### config.mk
export PLATFORM = asap7
export DESIGN_NAME = adpll_lock_sequencer
export DESIGN_NICKNAME = d
export VERILOG_FILES = /design/src/rtl/adpll_seq_pkg.sv /design/src/rtl/adpll_edge_sync.sv /design/src/rtl/adpll_lock_sequencer.sv
export SDC_FILE = /design/constraint.sdc
export NUM_CORES = 1
export LEC_CHECK = 0
export BUFFER_PORTS_ARGS = -buffer_cell BUFx2_ASAP7_75t_R
export CAP_MARGIN = 5
export CORE_UTILIZATION = 35
export CORNER = BC
export DETAILED_ROUTE_END_ITERATION = 10
export PLACE_DENSITY = 0.63
export SYNTH_ARGS = -nofsm -noshare
export SYNTH_HDL_FRONTEND = slang
export SYNTH_SLANG_ARGS = --single-unit
### constraint.sdc
# times in ps, capacitances in fF
create_clock -name fpga_clk_i -period 409 [get_ports fpga_clk_i]
set_clock_uncertainty 15 [all_clocks]
set_input_delay 81.8 -clock fpga_clk_i [delete_from_list [all_inputs] [get_ports fpga_clk_i]]
set_output_delay 81.8 -clock fpga_clk_i [all_outputs]
set_load 1 [all_outputs]
### src/rtl/adpll_seq_pkg.sv
// Shared definitions for the ADPLL lock sequencer: state encoding and the
// arithmetic helpers used on the combined phase error and the run counters.
package adpll_seq_pkg;

  typedef enum logic [2:0] {
    S_IDLE    = 3'd0,
    S_WARMUP  = 3'd1,
    S_ACQUIRE = 3'd2,
    S_TRACK   = 3'd3,
    S_FAIL    = 3'd4
  } state_e;

  // All sequencer counters share one width; wide enough for the acquisition timeout.
  localparam int CNT_W = 16;

  // Magnitude of a sign-extended w-bit error. The most-negative code has no positive
  // counterpart, so it is clamped to the largest positive value.
  function automatic logic [31:0] abs_sat(input logic signed [31:0] v, input int unsigned w);
    logic [31:0] lim;
    logic [31:0] m;
    lim = (32'd1 << (w - 1)) - 32'd1;
    m   = (v < 0) ? 32'(-v) : 32'(v);
    if (m > lim) m = lim;
    return m;
  endfunction

  // Counters stick at all-ones instead of wrapping.
  function automatic logic [CNT_W-1:0] sat_inc(input logic [CNT_W-1:0] c);
    return (&c) ? c : c + 1'b1;
  endfunction

endpackage

### src/rtl/adpll_edge_sync.sv
// Brings the asynchronous divided DCO clock into the system domain and emits a
// one-cycle strobe registered one cycle after the synchronised rising edge.
module adpll_edge_sync (
  input  logic clk_i,
  input  logic rst_ni,
  input  logic async_i,
  output logic strobe_o
);

  logic meta_q, sync_q, prev_q, strobe_q;

  // Two-flop synchroniser, edge history flop and registered rising-edge strobe.
  always_ff @(posedge clk_i or negedge rst_ni) begin
    if (!rst_ni) begin
      meta_q   <= 1'b0;
      sync_q   <= 1'b0;
      prev_q   <= 1'b0;
      strobe_q <= 1'b0;
    end else begin
      meta_q   <= async_i;
      sync_q   <= meta_q;
      prev_q   <= sync_q;
      strobe_q <= sync_q & ~prev_q;
    end
  end

  assign strobe_o = strobe_q;

endmodule

### src/rtl/adpll_lock_sequencer.sv
// Start-up and gain-scheduling controller for one ADPLL node: warm-up, wide
// acquisition gains, narrow tracking gains once the error settles, and fallback
// on loss of lock. Define ADPLL_SEQ_LOSS_CNT_EN to add loss_count_o, a saturating
// count of TRACK->ACQUIRE events.
module adpll_lock_sequencer
  import adpll_seq_pkg::*;
#(
  parameter int                      PDET_WIDTH    = 8,
  parameter int                      KP_WIDTH      = 3,
  parameter int                      KI_WIDTH      = 4,
  parameter int                      WEIGHT_WIDTH  = 4,
  parameter logic [KP_WIDTH-1:0]     KP_ACQ        = 3'b100,
  parameter logic [KI_WIDTH-1:0]     KI_ACQ        = 4'b0100,
  parameter logic [KP_WIDTH-1:0]     KP_TRK        = 3'b010,
  parameter logic [KI_WIDTH-1:0]     KI_TRK        = 4'b0001,
  parameter logic [WEIGHT_WIDTH-1:0] WEIGHT_ON     = 4'd2,
  parameter int                      WARMUP_CYCLES = 1024,
  parameter int                      LOCK_THRESH   = 4,
  parameter int                      UNLOCK_THRESH = 16,
  parameter int                      LOCK_COUNT    = 64,
  parameter int                      UNLOCK_COUNT  = 8,
  parameter int                      ACQ_TIMEOUT   = 4096
) (
  input  logic                      fpga_clk_i,
  input  logic                      reset_i,
  input  logic                      start_i,
  input  logic                      stop_i,
  input  logic                      gen_div8_i,
  input  logic [PDET_WIDTH-1:0]     error_i,
  input  logic [3:0]                neighbour_en_i,
  output logic                      enable_o,
  output logic [KP_WIDTH-1:0]       kp_o,
  output logic [KI_WIDTH-1:0]       ki_o,
  output logic [4*WEIGHT_WIDTH-1:0] weight_o,
  output logic                      locked_o,
  output logic                      fail_o,
  output logic                      lost_lock_o,
  output logic [2:0]                state_o
`ifdef ADPLL_SEQ_LOSS_CNT_EN
  ,
  output logic [7:0]                loss_count_o
`else
`endif
);

  localparam logic [CNT_W-1:0] WARM_LAST = CNT_W'(WARMUP_CYCLES - 1);
  localparam logic [CNT_W-1:0] LOCK_C    = CNT_W'(LOCK_COUNT);
  localparam logic [CNT_W-1:0] UNLOCK_C  = CNT_W'(UNLOCK_COUNT);
  localparam logic [CNT_W-1:0] TIMEOUT_C = CNT_W'(ACQ_TIMEOUT);

  state_e                  state_q, state_d;
  logic [CNT_W-1:0]        cyc_q, cyc_d, run_q, run_d, to_q, to_d, bad_q, bad_d;
  logic [CNT_W-1:0]        run_n, to_n, bad_n;
  logic                    strobe, smp_q, start_q, lost_d;
  logic signed [PDET_WIDTH-1:0] err_q;
  logic [31:0]             mag;

  logic                      enable_q, enable_d, locked_q, locked_d, fail_q, fail_d, lost_q;
  logic [KP_WIDTH-1:0]       kp_q, kp_d;
  logic [KI_WIDTH-1:0]       ki_q, ki_d;
  logic [4*WEIGHT_WIDTH-1:0] weight_q, weight_d;

  adpll_edge_sync u_sync (
    .clk_i    (fpga_clk_i),
    .rst_ni   (reset_i),
    .async_i  (gen_div8_i),
    .strobe_o (strobe)
  );

  // Capture the error on each strobe; smp_q marks the cycle the captured sample is evaluated.
  always_ff @(posedge fpga_clk_i or negedge reset_i) begin
    if (!reset_i) begin
      err_q   <= '0;
      smp_q   <= 1'b0;
      start_q <= 1'b0;
    end else begin
      smp_q   <= strobe;
      start_q <= start_i;
      if (strobe) err_q <= error_i;
    end
  end

  assign mag   = abs_sat(32'(err_q), PDET_WIDTH);
  assign run_n = (mag <= 32'(LOCK_THRESH)) ? sat_inc(run_q) : '0;
  assign to_n  = sat_inc(to_q);
  assign bad_n = (mag > 32'(UNLOCK_THRESH)) ? sat_inc(bad_q) : '0;

  // State and counter register.
  always_ff @(posedge fpga_clk_i or negedge reset_i) begin
    if (!reset_i) begin
      state_q <= S_IDLE;
      cyc_q   <= '0;
      run_q   <= '0;
      to_q    <= '0;
      bad_q   <= '0;
    end else begin
      state_q <= state_d;
      cyc_q   <= cyc_d;
      run_q   <= run_d;
      to_q    <= to_d;
      bad_q   <= bad_d;
    end
  end

  // Next-state and counter logic; stop_i overrides everything.
  always_comb begin
    state_d = state_q;
    cyc_d   = cyc_q;
    run_d   = run_q;
    to_d    = to_q;
    bad_d   = bad_q;
    lost_d  = 1'b0;
    case (state_q)
      S_IDLE: begin
        if (start_i) begin
          state_d = S_WARMUP;
          cyc_d   = '0;
        end
      end
      S_WARMUP: begin
        if (cyc_q >= WARM_LAST) begin
          state_d = S_ACQUIRE;
          run_d   = '0;
          to_d    = '0;
        end else begin
          cyc_d = sat_inc(cyc_q);
        end
      end
      S_ACQUIRE: begin
        if (smp_q) begin
          run_d = run_n;
          to_d  = to_n;
          // Reaching lock on the same sample as the timeout still counts as lock.
          if (run_n >= LOCK_C) begin
            state_d = S_TRACK;
            bad_d   = '0;
          end else if (to_n >= TIMEOUT_C) begin
            state_d = S_FAIL;
          end
        end
      end
      S_TRACK: begin
        if (smp_q) begin
          bad_d = bad_n;
          if (bad_n >= UNLOCK_C) begin
            state_d = S_ACQUIRE;
            run_d   = '0;
            to_d    = '0;
            lost_d  = 1'b1;
          end
        end
      end
      S_FAIL: begin
        // Only a fresh start request restarts; a held level does not.
        if (start_i && !start_q) begin
          state_d = S_WARMUP;
          cyc_d   = '0;
        end
      end
      default: state_d = S_IDLE;
    endcase
    if (stop_i) begin
      state_d = S_IDLE;
      cyc_d   = '0;
      run_d   = '0;
      to_d    = '0;
      bad_d   = '0;
      lost_d  = 1'b0;
    end
  end

  // Output values decoded from the next state so they register alongside it.
  always_comb begin
    enable_d = (state_d != S_IDLE);
    kp_d     = (state_d == S_TRACK) ? KP_TRK : KP_ACQ;
    ki_d     = (state_d == S_TRACK) ? KI_TRK : KI_ACQ;
    locked_d = (state_d == S_TRACK);
    fail_d   = (state_d == S_FAIL);
    weight_d = '0;
    for (int i = 0; i < 4; i++) begin
      if ((state_d == S_ACQUIRE || state_d == S_TRACK) && neighbour_en_i[i])
        weight_d[i*WEIGHT_WIDTH +: WEIGHT_WIDTH] = WEIGHT_ON;
    end
  end

  // Output registers.
  always_ff @(posedge fpga_clk_i or negedge reset_i) begin
    if (!reset_i) begin
      enable_q <= 1'b0;
      kp_q     <= KP_ACQ;
      ki_q     <= KI_ACQ;
      weight_q <= '0;
      locked_q <= 1'b0;
      fail_q   <= 1'b0;
      lost_q   <= 1'b0;
    end else begin
      enable_q <= enable_d;
      kp_q     <= kp_d;
      ki_q     <= ki_d;
      weight_q <= weight_d;
      locked_q <= locked_d;
      fail_q   <= fail_d;
      lost_q   <= lost_d;
    end
  end

  assign enable_o    = enable_q;
  assign kp_o        = kp_q;
  assign ki_o        = ki_q;
  assign weight_o    = weight_q;
  assign locked_o    = locked_q;
  assign fail_o      = fail_q;
  assign lost_lock_o = lost_q;
  assign state_o     = state_q;

`ifdef ADPLL_SEQ_LOSS_CNT_EN
  logic [7:0] loss_q;

  // Lifetime count of lock losses; only reset clears it.
  always_ff @(posedge fpga_clk_i or negedge reset_i) begin
    if (!reset_i)                   loss_q <= '0;
    else if (lost_d && loss_q != 8'hFF) loss_q <= loss_q + 8'd1;
  end

  assign loss_count_o = loss_q;
`else
  // Loss counter not built.
`endif

endmodule

==> metrics.md, run 1 <==
| Metric | Value |
|---|---|
| Post-CTS setup buffers | 0 |
| Crit path largest cell delay | 59 ps |
| CP max stage cell | DFFASRHQNx1 |
| Total number of vias | 5327 |
| Clock latency on the worst-skew pair | 50 ps |
| Routed len/inst | 1.87 um |
| Max Cap Viol | 0 |
| Layout Utilization | 39.8% |
| Pre-CTS setup slack | 60.8 ps |
| Synthesized area per cell | 0.140 sq um |
| Crit path max fanout | 18 |
| CP top delay family | simple AND/OR/NAND/NOR gates |
| Global-route wire length before repair | 2380 um |
| Max H-tree Level | 3 |
| Synth Register Bits | 89 |
| Post-Route WL | 1430 um |
| Tmin final | 352 ps |
| Normalized max-slew margin | 48.7% |
| Crit end category | register |
| CTS Hold Buffers Added | 0 |
| Cell repeated most along the worst path | OR5x1 |
| Synth Flop Type | DFFASRHQNx1 |
| Crit-path cells | OR5x1, OR4x1, XOR2x2, OR5x1, OA31x2, OA21x2, AND5x1, AO21x1 |
| Port Buffers | 31 |
| I/O pin cnt | 47 |
| Synth top cells by count | DFFASRHQNx1, INVx1, OAI21x1, AO21x1, OR3x1 |
| Total Routing Usage GR | 6.30% |
| ANT cells | 0 |
| Peak Freq | 2840 MHz |
| Die Width | 16.9 um |
| Register area share after synthesis | 43.3% |
| Clock Tree Buf Depth | 2 |
| Top-count cell post-synth | DFFASRHQNx1 |
| Post_cts resized | 0 |
| Synth async-reset ratio | 100% |
| Chip height | 16.9 um |
| Area leader, netlist | DFFASRHQNx1 |
| Required time worst endpoint | 432 ps |
| Cell area after synthesis | 77.9 sq um |
| Die Area | 286 sq um |
| DRT antenna net count | 0 |
| Routability cong. | 0.574 |
| Mapped Cells | 555 |
| Post-detail-place hpwl | 1050 um |
| CORE AREA | 217 sq um |
| Nets | 672 |
| Yosys cell types | 37 |
| Outcome | finished, final reports clean |
| Drt via density | 6.94 |
| RSZ-0062 raised after global routing | no |
| Ratio of cells with drive above 1 in the final layout | 20.2% |
| Worst setup SP type | register |
| Root Driver | BUFx4 |
| Setup violators final | 0 |
| Final Cycle Share | 86.2% |
| Clock-pin slew on the worst setup and hold paths | 20 ps |
| Final Worst Setup Slack | 56.6 ps |
| DRC Markers | 0 |
| Area grow syn2layout | 10.5% |
| Largest cells by area after synthesis | DFFASRHQNx1, OAI21x1, AO21x1, OR3x1, OA21x2 |
| VDD IR max | 0.00212 V |
| Synth top area share | 43.3% |
| CTS sink count | 89 |
| Initial Util | 36.0% |
| Leakage | 39.4 nW |
| Initial drt markers | 79 |
| Cts bufs inserted | 9 |
| CP bufs+invs | 0 |
| Worst hold path type | input port to register |
| Power density over cell area | 6060 nW/um^2 |
| CTS tree | built |
| Final Hold Vio Count | 0 |
| WS Path Type | register to register |
| WP data arrival | 375 ps |
| Row count | 54 |
| Global route total overflow | 0 |
| Fin. max-slew vios | 0 |
| Largest net degree at the start of global routing | 43 |
| Measured slew at the worst slew-check pin | 164 ps |
| Vias in the first global route | 5020 |
| Drt pass-1 iters | 3 |
| Yosys warnings | 1 |
| Setup TNS | 0 ps |
path summary, 6_finish.rpt:
kind                                from             to  slack [ps]  depth (start not counted)
setup / recovery                bad_q[1]        to_q[9]          57                          8
hold / removal                gen_div8_i  u_sync.meta_q          15                          1
setup reg to reg                bad_q[1]        to_q[9]          57                          8
hold reg to reg            u_sync.meta_q  u_sync.sync_q          17                          1
max in group asynchronous        reset_i       to_q[12]         261                          2
min in group asynchronous        reset_i  u_sync.prev_q          35                          1
power breakdown:
group	leakage [nW]	total [W]	internal, W	switching (W)
registers	9.19	0.000222	0.000209	0.0000134
logic	28.6	0.0000755	0.0000264	0.0000490
clock network	1.59	0.000224	0.000104	0.000120
total	39.4	0.000521	0.000339	0.000182
cells by family after synthesis:
family / after synthesis / synth area share, %
AND/OR/NAND/NOR: 189 / 23.2
AO/OA/AOI/OAI: 169 / 24.1
buffers and inverters: 100 / 8.09
flip-flops: 89 / 43.3
XOR/XNOR: 6 / 1.24
other: 2 / 0.112
per-stage QoR:
step / hold slack [ps] / total power, W / instances / area, sq um
global placement: 16.0 / 0.000302 / 752 / 84.2
finish: 14.9 / 0.000521 / 768 / 86.1
CTS: 12.9 / 0.000526 / 768 / 86.1
floorplan: 15.8 / 0.000292 / 657 / 82.4
global route: 11.0 / 0.000542 / 768 / 86.1
detailed placement: 17.4 / 0.000304 / 752 / 84.2
final cells by class:
| type | instances | area, sq um |
|---|---|---|
| inverters | 52 | 2.27 |
| repair buffers | 35 | 2.67 |
| clock inverters | 4 | 0.379 |
| tie cells | 104 | 4.55 |
| multi-input cells | 364 | 37.8 |
| clock buffers | 12 | 1.56 |
| well taps | 108 | 3.15 |
| fillers | 1081 | 130 |
| flip-flops and latches | 89 | 33.7 |
cells in the final DEF, fill, tap and decap left out, drive strengths merged, types with 27 or more instances in the layout:
cell type / count
DFFASRHQN: 89
AO21: 47
TIEHI: 89
OAI21: 50
INV: 56
BUF: 47
OA21: 34
NOR2: 28
NAND2: 27
OR3: 43
registers in the layout (all words and copies together) (netlist names):
name / flops
ki_o: 2
state_o: 2
to_q: 16
u_sync.meta_q: 1
fail_o: 1
cyc_q: 16
u_sync.strobe_o: 1
lost_lock_o: 1
run_q: 16
smp_q: 1
start_q: 1
weight_o: 4
bad_q: 16
err_q: 8
enable_o: 1
u_sync.prev_q: 1
u_sync.sync_q: 1
layer usage:
metal | routed length, um | share of wire (%) | GRT usage (%) | vias up
M6 | 0 | 0 | 0 | 0
M1 | - | - | - | 2024
M3 | 734 | 51 | 13.0 | 222
M2 | 573 | 40 | 14.4 | 3051
M7 | 0 | 0 | 0 | -
M4 | 90 | 6.3 | 1.82 | 30
M5 | 35 | 2.4 | 1.46 | 0
worst reg2reg max path, delay by kind of cell, from the launching register on:
family / cells / stage delay [ps]
AO/OA/AOI/OAI: 3 / 82
XOR/XNOR: 1 / 28
flip-flops: 1 / 59
AND/OR/NAND/NOR: 4 / 157
No activity file was read; power rests on OpenSTA's default activity.
==> inputs of run 2 (changes only) <==
- CORE_ASPECT_RATIO: default -> 0.8
- SYNTH_HIERARCHICAL: default -> 1
- SYNTH_MINIMUM_KEEP_SIZE: default -> 0
==> metrics.md, run 2 <==
| Metric | Value |
|---|---|
| Fin. max-slew vios | 0 |
| Routability cong. | 0.575 |
| I/O pin cnt | 47 |
| Leakage | 40.8 nW |
| Reg2Reg Launch Point | bad_q[9] |
| DRT M2 WL | 608 um |
| Synth top area share | 42.7% |
| Area grow syn2layout | 10.2% |
| Layout Utilization | 39.3% |
| Synth top cells by count | DFFASRHQNx1, INVx1, AO21x1, OA21x2, BUFx2 |
| Top-count cell post-synth | DFFASRHQNx1 |
| WS Path Type | register to register |
| Peak Freq | 2780 MHz |
| Setup violators final | 0 |
| Initial drt markers | 123 |
| ANT cells | 0 |
| CTS sink count | 89 |
| Max H-tree Level | 3 |
| Crit path largest cell delay | 66 ps |
| Crit path max fanout | 43 |
| CTS Hold Buffers Added | 0 |
| Total Routing Usage GR | 6.19% |
| Port Buffers | 31 |
| Pre-CTS setup slack | 59.5 ps |
| Yosys warnings | 33 |
| Switching Share | 39.8% |
| Clock-pin slew on the worst setup and hold paths | 24 ps |
| CP top delay family | simple AND/OR/NAND/NOR gates |
| Measured slew at the worst slew-check pin | 142 ps |
| CP bufs+invs | 1 |
| Chip height | 15.4 um |
| Cell area after synthesis | 79.0 sq um |
| Post-CTS setup buffers | 0 |
| Clock latency on the worst-skew pair | 52 ps |
| Drt via density | 7.08 |
| Worst reg2reg endpoint | to_q[2] |
| Clk pwr share | 40.1% |
| Synthesized area per cell | 0.137 sq um |
| Tmin final | 359 ps |
| Psw | 0.000207 W |
| VDD IR max | 0.00198 V |
| Sequential Power Share | 42.0% |
| Layout Cells excl Fill | 775 |
| Final Hold Vio Count | 0 |
| Final Worst Setup Slack | 49.9 ps |
| Cts bufs inserted | 9 |
| Vias in the first global route | 4903 |
| CORE AREA | 221 sq um |
| Final Cycle Share | 87.8% |
| Placed instance count | 759 |
| DRT antenna net count | 0 |
| R2R Setup Slk | 50 ps |
| Setup TNS | 0 ps |
| Comb pwr share | 17.9% |
| DR WL M4 | 131 um |
| Global route total overflow | 0 |
| Post-detail-place hpwl | 1060 um |
| Post-Route WL | 1460 um |
| M3 routed WL | 687 um |
| Area leader, netlist | DFFASRHQNx1 |
| Synth Register Bits | 89 |
| Required time worst endpoint | 441 ps |
| Worst setup SP type | register |
| Global-route wire length before repair | 2380 um |
| Ratio of cells with drive above 1 in the final layout | 22.6% |
| Outcome | finished, final reports clean |
| Synth Flop Type | DFFASRHQNx1 |
| Largest net degree at the start of global routing | 67 |
| Clock Tree Buf Depth | 2 |
| WP data arrival | 392 ps |
| Normalized max-slew margin | 55.5% |
| Worst Hold Depth | 1 |
| Max Cap Viol | 0 |
| DRC Markers | 0 |
| Power density over cell area | 5980 nW/um^2 |
| Crit-path cells | OR4x1, NOR2x1, NAND2x1, OA211x2, AO31x2, AO21x1, BUFx6f, OR4x1, OA211x2 |
| Crit end category | register |
| Row count | 49 |
| CP max stage cell | DFFASRHQNx1 |
| Root Driver | BUFx4 |
| Drt pass-1 iters | 3 |
| Fillers | 1057 |
| Die Width | 18.8 um |
| Most frequent cells in the layout | DFFASRHQNx1, TIEHIx1, INVx1 |
| Worst hold path type | input port to register |
| CTS tree | built |
| Worst R2R Path Depth | 9 |
| Internal power | 0.000313 W |
| RSZ-0062 raised after global routing | no |
| Synth async-reset ratio | 100% |
| Worst Hold End | u_sync/meta_q |
| Total number of vias | 5484 |
| Largest cells by area after synthesis | DFFASRHQNx1, AO21x1, OA21x2, OAI21x1, NOR2x1 |
| Die Area | 290 sq um |
| Routed len/inst | 1.88 um |
| Initial Util | 35.6% |
| Nets | 689 |
| Mapped Cells | 578 |
| Post_cts resized | 0 |
| Register area share after synthesis | 42.7% |
| Yosys cell types | 42 |
| Hold Crit Start | gen_div8_i |
## run 2: worst reg2reg max path: cells and delay by family (launching register included)
kind	cells	stage delay (ps)
buffers and inverters	1	23
flip-flops	1	66
AO/OA/AOI/OAI	4	99
AND/OR/NAND/NOR	4	153
## run 2: layout make-up
cell class | instances | area, sq um | area share (%)
clock buffer | 9 | 0.919 | 1.06
clock inverter | 7 | 1.62 | 1.86
inverter | 63 | 2.78 | 3.20
multi-input combinational | 371 | 37.9 | 43.5
sequential | 89 | 33.7 | 38.8
tap | 98 | 2.86 | 3.29
tie | 104 | 4.55 | 5.23
timing repair buffer | 34 | 2.64 | 3.03
## run 2: how the worst max path moves through the flow
stage | start | endpoint | slack [ps] | cells after the start
after global placement | bad_q[4] | to_q[2] | 65 | 9
after global routing | bad_q[9] | to_q[2] | 45 | 9
after detailed placement | run_q[3] | bad_q[2] | 59 | 8
after floorplan | run_q[3] | bad_q[11] | 96 | 10
after CTS | run_q[3] | bad_q[2] | 56 | 8
final | bad_q[9] | to_q[2] | 50 | 9
## run 2: routing by layer
metal,vias to the layer above,GRT usage [%],share of wire [%]
M7,-,0,0
M6,0,0,0
M5,0,1.53,2.1
M4,31,2.05,9.0
M3,277,11.2,47
M2,3111,15.8,42
M1,2065,-,-
## run 2: logic make-up after synthesis
logic type	count (synthesis)	synth area share (%)
other cells	3	0.166
compound gates	168	23.3
buf+inv	115	9.12
flops	89	42.7
xor+xnor	4	0.831
simple gates	199	23.9
## run 2: through the flow
step	cell area [sq um]	hold slack [ps]	power [W]
after CTS	87.0	10.1	0.000524
after global routing	87.0	8.66	0.000539
after detailed placement	84.4	17.0	0.000318
after floorplan	83.4	15.8	0.000308
after global placement	84.4	16.8	0.000316
final	87.0	11.8	0.000520
## run 2: power by group through the flow
stage               registers (W)  clock network (W)  logic [W]
finish                   0.000219           0.000209  0.0000930
global route             0.000219           0.000222  0.0000982
CTS                      0.000218           0.000213  0.0000927
detailed placement       0.000225                  0  0.0000925
global placement         0.000225                  0  0.0000915
floorplan                0.000222                  0  0.0000858
==> inputs of run 3 (changes only) <==
- CORE_UTILIZATION: 35 -> 55
- PLACE_DENSITY: 0.63 -> 0.86
==> metrics.md, run 3 (same netlist as run 2, synthesis figures left out) <==
| Metric | Value |
|---|---|
| Outcome | finished, final reports clean |
| WP data arrival | 399 ps |
| Setup violators final | 0 |
| Post-detail-place hpwl | 1050 um |
| CP bufs+invs | 1 |
| Nets | 690 |
| Port Buffers | 31 |
| CTS Hold Buffers Added | 0 |
| Post-Route WL | 1410 um |
| Fin. max-slew vios | 0 |
| WS Path Type | register to register |
| Measured slew at the worst slew-check pin | 130 ps |
| Final Cycle Share | 89.9% |
| Tmin final | 368 ps |
| Normalized max-slew margin | 59.3% |
| Fillers | 703 |
| Most frequent cells in the layout | DFFASRHQNx1, TIEHIx1, INVx1 |
| Max H-tree Level | 3 |
| CTS sink count | 89 |
| Clock-pin slew on the worst setup and hold paths | 22 ps |
| CP max stage cell | DFFASRHQNx1 |
| Crit-path cells | OR4x2, OR3x1, OA211x2, OA211x2, AO31x2, AO21x1, BUFx6f, OR3x1, OA211x2 |
| Area grow syn2layout | 8.96% |
| Routability cong. | 0.588 |
| CTS tree | built |
| Crit path largest cell delay | 64 ps |
| Peak Freq | 2720 MHz |
| Post_cts resized | 0 |
| Power density over cell area | 6130 nW/um^2 |
| Cell repeated most along the worst path | OA211x2 |
| DRC Markers | 0 |
| Largest net degree at the start of global routing | 36 |
| Crit path max fanout | 15 |
| Routed len/inst | 1.86 um |
| Root Driver | BUFx4 |
| Ratio of cells with drive above 1 in the final layout | 22.7% |
| Setup TNS | 0 ps |
| Drt via density | 7.27 |
| Total number of vias | 5498 |
| Vias in the first global route | 5100 |
| Die Area | 196 sq um |
| ANT cells | 0 |
| VDD IR max | 0.00211 V |
| DRT antenna net count | 0 |
| Post-CTS setup buffers | 0 |
| Worst setup SP type | register |
| I/O pin cnt | 47 |
| Drt pass-1 iters | 4 |
| Fin area | 86.0 sq um |
| Global-route wire length before repair | 2340 um |
| RSZ-0062 raised after global routing | no |
| CORE AREA | 140 sq um |
| Global route total overflow | 0 |
| Clock latency on the worst-skew pair | 50 ps |
| Initial drt markers | 156 |
| Clock Tree Buf Depth | 2 |
| Row count | 39 |
| Final Hold Vio Count | 0 |
| Total Routing Usage GR | 8.86% |
| Leakage | 40.9 nW |
| Chip height | 12.7 um |
| Required time worst endpoint | 440 ps |
| Cts bufs inserted | 9 |
| Die Width | 15.4 um |
| Crit end category | register |
| Placed cell area | 84.0 sq um |
| CP top delay family | compound AO/OA/AOI/OAI gates |
| Initial Util | 56.2% |
| Max Cap Viol | 0 |
| Worst hold path type | input port to register |
==> run 3: through the flow <==
stage          util [%]  worst slack [ps]  total power, W  std cells  hold slack [ps]
4_1_cts            61.2              46.3        0.000529        756             11.6
3_3_place_gp       59.8              57.1        0.000316        740             17.1
3_5_place_dp       59.8              49.6        0.000318        740             17.2
6_report           61.2              41.3        0.000527        756             13.3
5_1_grt            61.2              35.2        0.000543        756             10.2
2_1_floorplan         -              95.6        0.000308        679             15.8
==> run 3: final cells by class <==
type                       count  area, sq um  share of cell area, %
inverter                      63         2.78                   3.24
sequential                    89         33.7                   39.2
tie                          104         4.55                   5.29
tap                           78         2.27                   2.64
multi-input combinational    371         37.9                   44.0
timing repair buffer          35         2.73                   3.17
clock inverter                 5        0.744                  0.864
clock buffer                  11         1.33                   1.54
==> run 3: worst paths after layout <==
path	start	cells after the start	end	slack, ps
min	gen_div8_i	1	u_sync/meta_q	13
max	bad_q[4]	9	to_q[5]	41
max reg2reg	bad_q[4]	9	to_q[5]	41
max in group asynchronous	reset_i	2	run_q[14]	251
min in group asynchronous	reset_i	1	err_q[6]	25
min reg2reg	u_sync/meta_q	1	u_sync/sync_q	17
==> run 3: power by group <==
part	total [W]	internal (W)	leakage (nW)	switching, W
Combinational	0.0000937	0.0000367	30.2	0.0000570
Clock	0.000215	0.0000908	1.49	0.000124
Sequential	0.000219	0.000207	9.20	0.0000117
Total	0.000527	0.000334	40.9	0.000193
==> run 3: metal layers <==
metal	GRT usage, %	vias to the layer above	routed length (um)
M7	0	-	0
M5	2.26	0	30
M1	-	2068	-
M6	0	0	0
M2	21.1	3041	507
M3	17.6	355	706
M4	2.47	34	160
==> run 3: worst register-to-register path: stages, from the launching register on <==
cell,delay [ps]
DFFASRHQNx1,64
OR4x2,49
OR3x1,41
OA211x2,29
OA211x2,23
AO31x2,18
AO21x1,39
BUFx6f,32
OR3x1,27
OA211x2,27
